## config.mk

```make
export PLATFORM = ihp-sg13g2
export DESIGN_NAME = fifo_rd_stream
export DESIGN_NICKNAME = d
export VERILOG_FILES = /design/src/rtl/fifo_rd_stream.sv
export SDC_FILE = /design/constraint.sdc
export NUM_CORES = 1
export LEC_CHECK = 0
export ABC_AREA = 1
export BUFFER_PORTS_ARGS = -buffer_cell sg13g2_buf_1
export CORE_ASPECT_RATIO = 1.75
export CORE_MARGIN = 25
export CORE_UTILIZATION = 40
export CTS_CLUSTER_DIAMETER = 80
export DETAILED_ROUTE_END_ITERATION = 6
export HOLD_SLACK_MARGIN = 0.1
export MAX_ROUTING_LAYER = Metal4
export PLACE_DENSITY = 0.71
export SYNTH_ARGS = -nofsm -noshare
export SYNTH_HDL_FRONTEND = slang
export SYNTH_SLANG_ARGS = --single-unit
```

## constraint.sdc

```tcl
create_clock -name clk -period 1.5 [get_ports clk]
set_clock_uncertainty 0.2 [all_clocks]
set_input_delay 0.075 -clock clk [delete_from_list [all_inputs] [get_ports clk]]
set_output_delay 0.075 -clock clk [all_outputs]
set_load 0.005 [all_outputs]
```

## src/rtl/fifo_rd_stream.sv

```systemverilog
// fifo_rd_stream: pulls words out of an upstream FIFO with a fixed 1-cycle read
// latency and replays them as a valid/ready stream through a 2-entry skid buffer.
// Reads are credit-gated so a returning word always finds a free slot.
module fifo_rd_stream #(
    parameter int DATA_WIDTH = 8,
    parameter int BUF_DEPTH  = 2,
    parameter int CNT_WIDTH  = 16
) (
    input  logic                  clk,
    input  logic                  rst,
    input  logic                  f_empty,
    output logic                  f_ren,
    input  logic                  f_rvalid,
    input  logic [DATA_WIDTH-1:0] f_rdata,
    output logic                  m_valid,
    input  logic                  m_ready,
    output logic [DATA_WIDTH-1:0] m_data,
    output logic [CNT_WIDTH-1:0]  beat_cnt,
    output logic [1:0]            occupancy
);
    localparam logic [2:0] DEPTH_CREDITS = 3'(BUF_DEPTH);

    logic [1:0][DATA_WIDTH-1:0] mem_q, mem_d;
    logic                       wr_ptr_q, wr_ptr_d;
    logic                       rd_ptr_q, rd_ptr_d;
    logic [1:0]                 occ_q, occ_d;
    logic                       inflight_q, inflight_d;
    logic                       armed_q, armed_d;
    logic [CNT_WIDTH-1:0]       cnt_q, cnt_d;
    logic                       err_unexp_q, err_unexp_d;
    logic                       err_unexp;
    logic                       push, pop;
    logic [2:0]                 credit_used;

    // Stream side is decoded straight from registers, never from f_rdata.
    assign m_valid   = (occ_q != 2'd0);
    assign m_data    = mem_q[rd_ptr_q];
    assign occupancy = occ_q;
    assign beat_cnt  = cnt_q;
    // Sticky flag: a read-data beat showed up with no read outstanding.
    assign err_unexp = err_unexp_q;

    // Issue a read only if the buffer can absorb everything already committed.
    // armed_q keeps f_ren low until the first edge after reset is released.
    always_comb begin
        pop         = m_valid & m_ready;
        push        = f_rvalid & inflight_q;
        credit_used = {1'b0, occ_q} + {2'b0, inflight_q} - {2'b0, pop};
        f_ren       = armed_q & ~f_empty & (credit_used < DEPTH_CREDITS);
    end

    // Next-state: buffer write/read pointers, occupancy, counters and flags.
    always_comb begin
        mem_d       = mem_q;
        wr_ptr_d    = wr_ptr_q;
        rd_ptr_d    = rd_ptr_q;
        occ_d       = occ_q;
        cnt_d       = cnt_q;
        armed_d     = 1'b1;
        // Read latency is exactly one cycle, so the next outstanding state is this f_ren.
        inflight_d  = f_ren;
        // Suppressed during the armed_q=0 cycle so a stale return right after reset is quiet.
        err_unexp_d = err_unexp | (f_rvalid & ~inflight_q & armed_q);
        if (push) begin
            mem_d[wr_ptr_q] = f_rdata;
            wr_ptr_d        = ~wr_ptr_q;
        end
        if (pop) begin
            rd_ptr_d = ~rd_ptr_q;
            cnt_d    = cnt_q + CNT_WIDTH'(1);
        end
        occ_d = occ_q + {1'b0, push} - {1'b0, pop};
    end

    // State registers; reset drops buffered and in-flight data.
    always_ff @(posedge clk or posedge rst) begin
        if (rst) begin
            mem_q       <= '0;
            wr_ptr_q    <= 1'b0;
            rd_ptr_q    <= 1'b0;
            occ_q       <= 2'd0;
            inflight_q  <= 1'b0;
            armed_q     <= 1'b0;
            cnt_q       <= '0;
            err_unexp_q <= 1'b0;
        end else begin
            mem_q       <= mem_d;
            wr_ptr_q    <= wr_ptr_d;
            rd_ptr_q    <= rd_ptr_d;
            occ_q       <= occ_d;
            inflight_q  <= inflight_d;
            armed_q     <= armed_d;
            cnt_q       <= cnt_d;
            err_unexp_q <= err_unexp_d;
        end
    end
endmodule
```

==> reports/metrics.yaml, run 1 <==
outcome:
  status: "finished clean"
cells_and_area:
  drive_above_1_share_pct: 10.8
  mostFrequentLayoutCell: "buf_1"
  finalNetCount: 281
  instances_no_fill: 268
  mostFrequentLayoutCells: "buf_1 (64), dfrbpq_1 (32), dlygate4sd3_1 (29)"
  syn2layout_area_growth_pct: 37.8
  n_antenna_cell: 0
floorplanning:
  row_count: 30
  fp.dieW_um: 116
  design.core.area_sq_mm: 0.00740
  die_h_um: 165
  dieArea_sq_mm: 0.0191
  taps: 0
  start_util_pct: 40.9
  num_io_pins: 41
yosys:
  synth_cells: 162
  ys_seq_area_share_pct: 61.5
  syn_avg_cell_area_sq_um: 18.7
  synth.top_cell.area_share_pct: 61.5
  syn_area_sq_mm: 0.00303
  synth_area_leaders: "dfrbpq_1 (62%), nand2_1 (6.5%), o21ai_1 (5.1%)"
  yosys_warnings: 1
  syn_nets: 175
  netlist-cell-type-count: 21
  yosysTopAreaCell: "dfrbpq_1"
  synth-seq-cells: 38
global_routing:
  grt_max_degree: 9
  grt_overflow: 0
  metal3_usage_pct: 5.55
  grt_pass1_wl_um: 9210
  grt-busiest-layer: "Metal2"
  track_usage_pct: 6.31
  metal2_usage_pct: 13.7
  antenna_found_initial: 0
  gr-usage-metal4_pct: 0
  grt_pass1_vias: 1456
setup_path:
  cp_slowest_cell: "dfrbpq_2"
  crit_type: "flip-flop to flip-flop"
  cp_max_fo: 5
  reg2reg_to: "beat_cnt[15]"
  r2r-start: "occupancy[1]"
  rr_worst_depth: 8
  worstPathRequired_ps: 1410
  reg2reg_slack_ps: 30
  end_kind: "flip-flop"
  critPathBufInv: 0
  cp_cell_sequence: "nor2_2 -> nor3_2 -> nand3_1 -> nor3_2 -> nand3_1 -> nor3_2 -> nand3_1 -> nand2_1"
  critical_path.startpoint_type: "flip-flop"
  arrival_ps: 1380
  cp_top_family: "simple AND/OR/NAND/NOR gates"
  cpPeakStageDelay_ps: 200
sta:
  slew_violations: 0
  rsz0062_at_grt: "true"
  drv_fanout: 0
  post-route-period-util_pct: 98.3
  setup_viol_count_final: 0
  slew_headroom_pct: 90.1
  fmax_mhz: 678
  fin_crit_ps: 1470
  tightest_slew_ps: 249
  fin_tns_setup_ps: 0
  hold_violations: 0
drt:
  routed_wirelength_um: 5810
  wire_per_inst_um: 21.7
  avgViaCountPerCell: 5.14
  drt_iter0_drc: 69
  drtAntennaViolNets: 0
  vias: 1378
  first_pass_iters: 4
  drc: 0
placed_design:
  dp_hpwl_um: 4130
  portBuffers: 40
  place_congestion: 0.571
  placedCellCount: 214
clock_tree:
  cts_root_buf: "buf_4"
  cts_num_sinks: 38
  cts_buffers: 9
  cts.clk_slew.worst_paths_ps: 40
  htreeDepth: 3
  tritoncts: "built"
  clk_latency_ps: 220
  clock_path_buffers: 2
worst_hold_path:
  whs_path_depth: 1
  holdPathEnd: "beat_cnt[4]"
  hp-class: "flip-flop to flip-flop"
  hp-start: "beat_cnt[4]"
power_and_ir_drop:
  p_leak_nw: 229
  powerDensity_mw_per_mm2: 818
  worst_ir_drop_vdd_mv: 5.32
flow_run:
  cap_violations: 0
[cells in the mapped netlist]
library cell,instances
tiehi,1
inv_1,20
nor3_1,2
nor2_1,10
nor3_2,3
dfrbpq_1,38
inv_2,1
nor4_1,1
xnor2_1,9
o21ai_1,17
nand3_1,5
nor2b_1,3
nand2_1,27
a21oi_1,2
mux2_1,8
nand2b_1,1
buf_1,3
nor2_2,2
xor2_1,7
and2_1,1
nand2_2,1
[state kept, by name, summed over array words and instances (netlist names)]
| signal | cells |
|---|---|
| beat_cnt | 16 |
| mem_q | 16 |
| occupancy | 2 |
| armed_q | 1 |
| inflight_q | 1 |
| rd_ptr_q | 1 |
| wr_ptr_q | 1 |
[where the power goes]
part           switching, mW  internal, mW
Combinational          0.385         0.583
Sequential             0.138          1.86
Clock                  0.219         0.223
[logic make-up after synthesis]
family	share of synthesized area [%]
other cells	0.240
simple gates	15.5
xor+xnor	7.67
compound gates	5.70
buf+inv	4.56
mux	4.80
flops	61.5
[through the flow]
step / setup WS (ps) / util [%] / cell area (sq um) / hold slack (ps) / total power [mW]
2_1_floorplan: 76.8 / - / 3030 / -47.7 / 2.43
3_3_place_gp: 50.0 / 46.3 / 3420 / 9.01 / 2.71
3_5_place_dp: 7.16 / 46.3 / 3420 / 19.3 / 2.73
4_1_cts: 10.3 / 54.9 / 4060 / 21.2 / 3.39
5_1_grt: -95.4 / 56.3 / 4170 / 101 / 3.61
6_report: 25.6 / 56.3 / 4170 / 90.7 / 3.41
[repair_timing]
action / 4_1_cts / 5_1_grt
pin swaps: 1 / 8
hold endpoints to repair: 36 / 3
gates cloned: 0 / 0
setup endpoints to repair: 1 / 10
hold buffers: 30 / 1
setup buffers: 1 / 13
gates resized for setup: 0 / 9
[how the worst max path moves through the flow]
stage	slack (ps)	depth (start not counted)	end	from
after detailed placement	7	8	beat_cnt[15]	occupancy[1]
after floorplan	80	8	beat_cnt[15]	occupancy[0]
final	30	8	beat_cnt[15]	occupancy[1]
after global placement	50	8	beat_cnt[15]	occupancy[1]
after CTS	10	6	occupancy[1]	occupancy[1]
after global routing	-100	9	beat_cnt[15]	occupancy[1]
[final cells by class]
cell class / instances / area [sq um]
Clock buffer: 9 / 131
Clock inverter: 2 / 10.9
Fill cell: 404 / 3230
Inverter: 21 / 116
Multi-Input combinational cell: 99 / 1030
Sequential cell: 38 / 1870
Tie cell: 1 / 7.26
Timing Repair Buffer: 98 / 1000
[per-layer routing]
layer,vias up,wire length (um)
Metal5,-,0
Metal1,755,-
Metal3,24,2100
Metal4,0,137
Metal2,599,3580
Power figures use the tool's default switching activity.
==> run 2: changes to the inputs <==
--- a/config.mk
+++ b/config.mk
@@ -7,14 +7,13 @@
 export LEC_CHECK = 0
 export ABC_AREA = 1
 export BUFFER_PORTS_ARGS = -buffer_cell sg13g2_buf_1
-export CORE_ASPECT_RATIO = 1.75
 export CORE_MARGIN = 25
-export CORE_UTILIZATION = 40
+export CORE_UTILIZATION = 48
 export CTS_CLUSTER_DIAMETER = 80
 export DETAILED_ROUTE_END_ITERATION = 6
 export HOLD_SLACK_MARGIN = 0.1
 export MAX_ROUTING_LAYER = Metal4
-export PLACE_DENSITY = 0.71
+export PLACE_DENSITY = 0.82
 export SYNTH_ARGS = -nofsm -noshare
 export SYNTH_HDL_FRONTEND = slang
 export SYNTH_SLANG_ARGS = --single-unit
==> reports/metrics.yaml, run 2 (synthesis gave the netlist of run 1 again) <==
power_and_ir_drop:
  p_int_mw: 2.65
  powerDensity_mw_per_mm2: 836
  p_sw_uw: 763
  p_seq_share_pct: 58.8
  clockPowerShare_pct: 13.2
  power.share.combinational_pct: 28.0
  switching_share_pct: 22.4
  p_leak_nw: 143
  total_power_mw: 3.41
  worst_ir_drop_vdd_mv: 7.83
floorplanning:
  design.core.area_sq_mm: 0.00595
  start_util_pct: 50.9
  die_h_um: 129
  num_io_pins: 41
  row_count: 20
  fp.dieW_um: 129
  dieArea_sq_mm: 0.0167
  taps: 0
setup_path:
  arrival_ps: 1350
  cp_max_fo: 4
  crit_type: "flip-flop to flip-flop"
  reg2reg_to: "beat_cnt[15]"
  r2r-start: "occupancy[1]"
  critical_path.startpoint_type: "flip-flop"
  reg2reg_slack_ps: 70
  end_kind: "flip-flop"
  rr_worst_depth: 10
  worstPathRequired_ps: 1420
sta:
  fin_tns_setup_ps: 0
  worst_slack_ps: 67.6
  tightest_slew_ps: 233
  setup_viol_count_final: 0
  drv_fanout: 0
  slew_violations: 0
  rsz0062_at_grt: "true"
  slew_headroom_pct: 90.7
  fmax_mhz: 698
  hold_violations: 0
  post-route-period-util_pct: 95.5
  fin_crit_ps: 1430
drt:
  drc: 0
  wire_per_inst_um: 22.4
  routed_wirelength_um: 5810
  drt_iter0_drc: 78
  drtAntennaViolNets: 0
  avgViaCountPerCell: 5.15
  vias: 1333
  first_pass_iters: 4
cells_and_area:
  n_fill_cell: 293
  n_antenna_cell: 0
  finalNetCount: 272
  mostFrequentLayoutCells: "buf_1 (57), dfrbpq_1 (31), dlygate4sd3_1 (28)"
  mostFrequentLayoutCell: "buf_1"
  syn2layout_area_growth_pct: 35.0
  instances_no_fill: 259
  drive_above_1_share_pct: 11.6
worst_hold_path:
  hp-start: "beat_cnt[3]"
  hp-class: "flip-flop to flip-flop"
  holdPathEnd: "beat_cnt[3]"
  whs_path_depth: 1
clock_tree:
  cts_buffers: 9
  tritoncts: "built"
  clk_latency_ps: 230
  htreeDepth: 3
  cts.clk_slew.worst_paths_ps: 40
  cts_num_sinks: 38
  cts_root_buf: "buf_4"
  clock_path_buffers: 2
global_routing:
  gr-usage-metal4_pct: 0
  grt-busiest-layer: "Metal2"
  grt_pass1_vias: 1456
  grt_pass1_wl_um: 9160
  grt_max_degree: 9
  track_usage_pct: 7.17
  metal3_usage_pct: 8.16
  grt_overflow: 0
  antenna_found_initial: 0
  metal2_usage_pct: 13.1
placed_design:
  dp_hpwl_um: 3880
  dp_slack_ps: 93.6
  place_congestion: 0.634
  portBuffers: 40
  placedCellCount: 214
outcome:
  status: "finished clean"
flow_run:
  cap_violations: 0
## run 2: cell types whose count changed in the layout (fill, tap and decap cells not counted), sizes merged
cell	before	now
dlygate4sd3	29	28
buf	78	69
dlygate4sd2	0	1
## run 2: through the flow
stage          util (%)  hold WS, ps  area [sq um]
6_report           68.6         96.1          4080
5_1_grt            68.6          111          4080
4_1_cts            67.0          100          3990
3_5_place_dp       57.2         18.7          3400
3_3_place_gp       57.2         17.4          3400
2_1_floorplan         -        -47.7          3030
## run 2: power by group through the flow
stage / Combinational, mW / Clock [mW] / Sequential, mW
finish: 0.956 / 0.450 / 2.01
global route: 1.06 / 0.508 / 2.04
CTS: 0.885 / 0.459 / 1.99
detailed placement: 0.695 / 0 / 2.01
global placement: 0.685 / 0 / 2.00
floorplan: 0.445 / 0 / 1.98
## run 2: routing by layer
layer | routed length (um) | vias up
Metal3 | 2630 | 10
Metal5 | 0 | -
Metal2 | 3160 | 590
Metal1 | - | 733
Metal4 | 26 | 0
## run 2: cell type report
cell class	count	area [sq um]	area share, %
clock buffer	9	131	3.20
clock inverter	2	10.9	0.267
multi-input combinational	99	1030	25.2
sequential	38	1870	45.9
inverter	21	118	2.89
tie	1	7.26	0.178
timing repair buffer	89	913	22.3
## run 2: worst max-delay path by stage
stage	start	endpoint	slack, ps	cells past startpoint
floorplan	occupancy[0]	beat_cnt[15]	80	8
global placement	beat_cnt[1]	beat_cnt[15]	150	8
detailed placement	occupancy[1]	beat_cnt[15]	90	9
CTS	f_rvalid	mem_q[12]	20	8
global route	occupancy[1]	beat_cnt[15]	-30	10
finish	occupancy[1]	beat_cnt[15]	70	10
## run 2: what timing repair did
action / in CTS / in global routing
hold buffers: 27 / 2
setup endpoints to repair: 0 / 8
resized for setup: 0 / 15
setup buffers: 0 / 6
hold endpoints to repair: 36 / 2
## run 2: critical path, stage by stage, from the launching register on
cell and delay [ps]:
dfrbpq_2 200, nor2_2 50, nor3_2 90, nand3_1 140, nor3_2 130, nand3_1 180
buf_1 110, nor2_2 60, nand3_1 70, nand2_1 40, nand2_1 40
==> run 3: changes to the inputs <==
--- a/config.mk
+++ b/config.mk
@@ -5,10 +5,13 @@
 export SDC_FILE = /design/constraint.sdc
 export NUM_CORES = 1
 export LEC_CHECK = 0
-export ABC_AREA = 1
+export ABC_AREA = 0
 export BUFFER_PORTS_ARGS = -buffer_cell sg13g2_buf_1
+export CELL_PAD_IN_SITES_DETAIL_PLACEMENT = 1
+export CELL_PAD_IN_SITES_GLOBAL_PLACEMENT = 1
+export CORE_ASPECT_RATIO = 1.75
 export CORE_MARGIN = 25
-export CORE_UTILIZATION = 48
+export CORE_UTILIZATION = 40
 export CTS_CLUSTER_DIAMETER = 80
 export DETAILED_ROUTE_END_ITERATION = 6
 export HOLD_SLACK_MARGIN = 0.1
==> reports/metrics.yaml, run 3 <==
clock_tree:
  cts.clk_slew.worst_paths_ps: 40
  htreeDepth: 3
  tritoncts: "built"
  cts_root_buf: "buf_4"
  cts_setup_buffers: 0
  clock_path_buffers: 2
  cts_num_sinks: 38
  cts_buffers: 9
  ctsResizeCount: 0
  clk_latency_ps: 220
worst_hold_path:
  hp-start: "beat_cnt[9]"
  holdPathEnd: "beat_cnt[9]"
  hp-class: "flip-flop to flip-flop"
  whs_path_depth: 1
cells_and_area:
  mostFrequentLayoutCells: "buf_1 (51), dfrbpq_1 (38), mux2_1 (24)"
  n_fill_cell: 455
  n_antenna_cell: 0
  instances_no_fill: 204
  mostFrequentLayoutCell: "buf_1"
  final_area_sq_mm: 0.00376
  finalNetCount: 217
  final_util_pct: 53.3
  syn2layout_area_growth_pct: 26.7
  drive_above_1_share_pct: 5.39
global_routing:
  antenna_found_initial: 0
  grt_pass1_vias: 1274
  grt_pass1_wl_um: 8970
  grt_overflow: 0
  grt_max_degree: 9
  track_usage_pct: 6.44
setup_path:
  arrival_ps: 1330
  reg2reg_slack_ps: 140
  cpPeakStageDelay_ps: 400
  r2r-start: "occupancy[1]"
  crit_path_frequent_cell: "dlygate4sd3_1"
  rr_worst_depth: 5
  critPathBufInv: 4
  critical_path.startpoint_type: "primary input"
  cp_top_family: "buffers and inverters"
  cp_max_fo: 7
  crit_type: "primary input to flip-flop"
  cp_slowest_cell: "dlygate4sd3_1"
  cp_cell_sequence: "dlygate4sd3_1 -> buf_1 -> inv_1 -> o21ai_1 -> a21oi_1 -> nor3_1 -> dlygate4sd3_1"
  end_kind: "flip-flop"
  reg2reg_to: "beat_cnt[1]"
  worstPathRequired_ps: 1410
placed_design:
  dp_hpwl_um: 4370
  placedCellCount: 175
  place_area_sq_mm: 0.00332
  portBuffers: 40
  place_congestion: 0.587
sta:
  fmax_mhz: 704
  drv_fanout: 0
  setup_viol_count_final: 0
  slew_violations: 0
  tightest_slew_ps: 469
  hold_violations: 0
  post-route-period-util_pct: 94.7
  slew_headroom_pct: 81.3
  fin_crit_ps: 1420
  rsz0062_at_grt: "false"
  fin_tns_setup_ps: 0
drt:
  avgViaCountPerCell: 5.80
  routed_wirelength_um: 5800
  vias: 1184
  wire_per_inst_um: 28.4
  drc: 0
  drt_iter0_drc: 83
  first_pass_iters: 4
  drtAntennaViolNets: 0
power_and_ir_drop:
  worst_ir_drop_vdd_mv: 5.99
  p_leak_nw: 211
  powerDensity_mw_per_mm2: 785
  total_power_mw: 2.95
outcome:
  status: "finished clean"
yosys:
  ys_seq_area_share_pct: 62.7
  synth_cells: 126
  synth_commonest_cells: "dfrbpq_1 (38), mux2_1 (24), xnor2_1 (16)"
  yosysMostFrequentCell: "dfrbpq_1"
  netlist-cell-type-count: 19
  syn_nets: 139
  synth_area_leaders: "dfrbpq_1 (63%), mux2_1 (15%), xnor2_1 (7.8%)"
  ys.flop_type: "dfrbpq_1"
  syn_area_sq_mm: 0.00297
  synth.top_cell.area_share_pct: 62.7
  yosysTopAreaCell: "dfrbpq_1"
  syn_avg_cell_area_sq_um: 23.6
  yosys_warnings: 1
  synth-seq-cells: 38
floorplanning:
  die_h_um: 164
  start_util_pct: 42.1
  row_count: 29
  dieArea_sq_mm: 0.0189
  fp.dieW_um: 115
  num_io_pins: 41
  design.core.area_sq_mm: 0.00705
  taps: 0
flow_run:
  cap_violations: 0
-- run 3: layout make-up --
type                       count  area, sq um  area share (%)
clock buffer                   9          131            3.47
clock inverter                 2         10.9           0.290
inverter                       4         21.8           0.579
multi-input combinational     81         1060            28.3
sequential                    38         1860            49.5
tie                            1         7.26           0.193
timing repair buffer          69          664            17.7
-- run 3: kinds of logic (layout without fill, tap and decap cells) --
| family | after synthesis | count (layout) | synth area share (%) |
|---|---|---|---|
| other cells | 1 | 1 | 0.244 |
| flops | 38 | 38 | 62.7 |
| xor+xnor | 19 | 19 | 9.29 |
| buf+inv | 6 | 84 | 1.22 |
| mux | 24 | 24 | 14.7 |
| compound gates | 6 | 6 | 1.83 |
| simple gates | 32 | 32 | 10.0 |
-- run 3: timing repair --
action | 4_1_cts | 5_1_grt
hold endpoints to repair | 28 | 0
hold buffers | 18 | 0
setup endpoints to repair | 0 | 4
-- run 3: per-layer routing --
layer	GRT usage [%]	wire length, um
Metal5	-	0
Metal2	13.8	3530
Metal4	0	136
Metal3	5.69	2140
-- run 3: worst register-to-register path: cells and delay by family, from the launching register on --
kind | cells | stage delay (ps)
DFF | 1 | 190
xor gates and xnor gates | 1 | 110
buffers and inverters | 2 | 540
and+or+nand+nor | 2 | 210
-- run 3: how the worst max path moves through the flow --
stage,start,to,slack [ps],depth (start not counted)
floorplan,occupancy[1],beat_cnt[14],130,4
global placement,occupancy[0],beat_cnt[9],230,4
detailed placement,occupancy[0],beat_cnt[14],150,4
CTS,m_ready,beat_cnt[7],60,7
global route,m_ready,beat_cnt[14],4,6
finish,m_ready,inflight_q,80,7
-- run 3: power breakdown --
| group | total [mW] | switching, mW | internal, mW |
|---|---|---|---|
| logic | 0.603 | 0.220 | 0.384 |
| registers | 1.90 | 0.117 | 1.78 |
| clock network | 0.451 | 0.227 | 0.224 |
| total | 2.95 | 0.564 | 2.39 |
-- run 3: stage by stage --
step	setup WS [ps]	hold slack [ps]
floorplan	135	-52.3
global placement	231	10.9
detailed placement	150	13.4
CTS	63.2	103
global route	4.30	127
finish	79.3	99.2
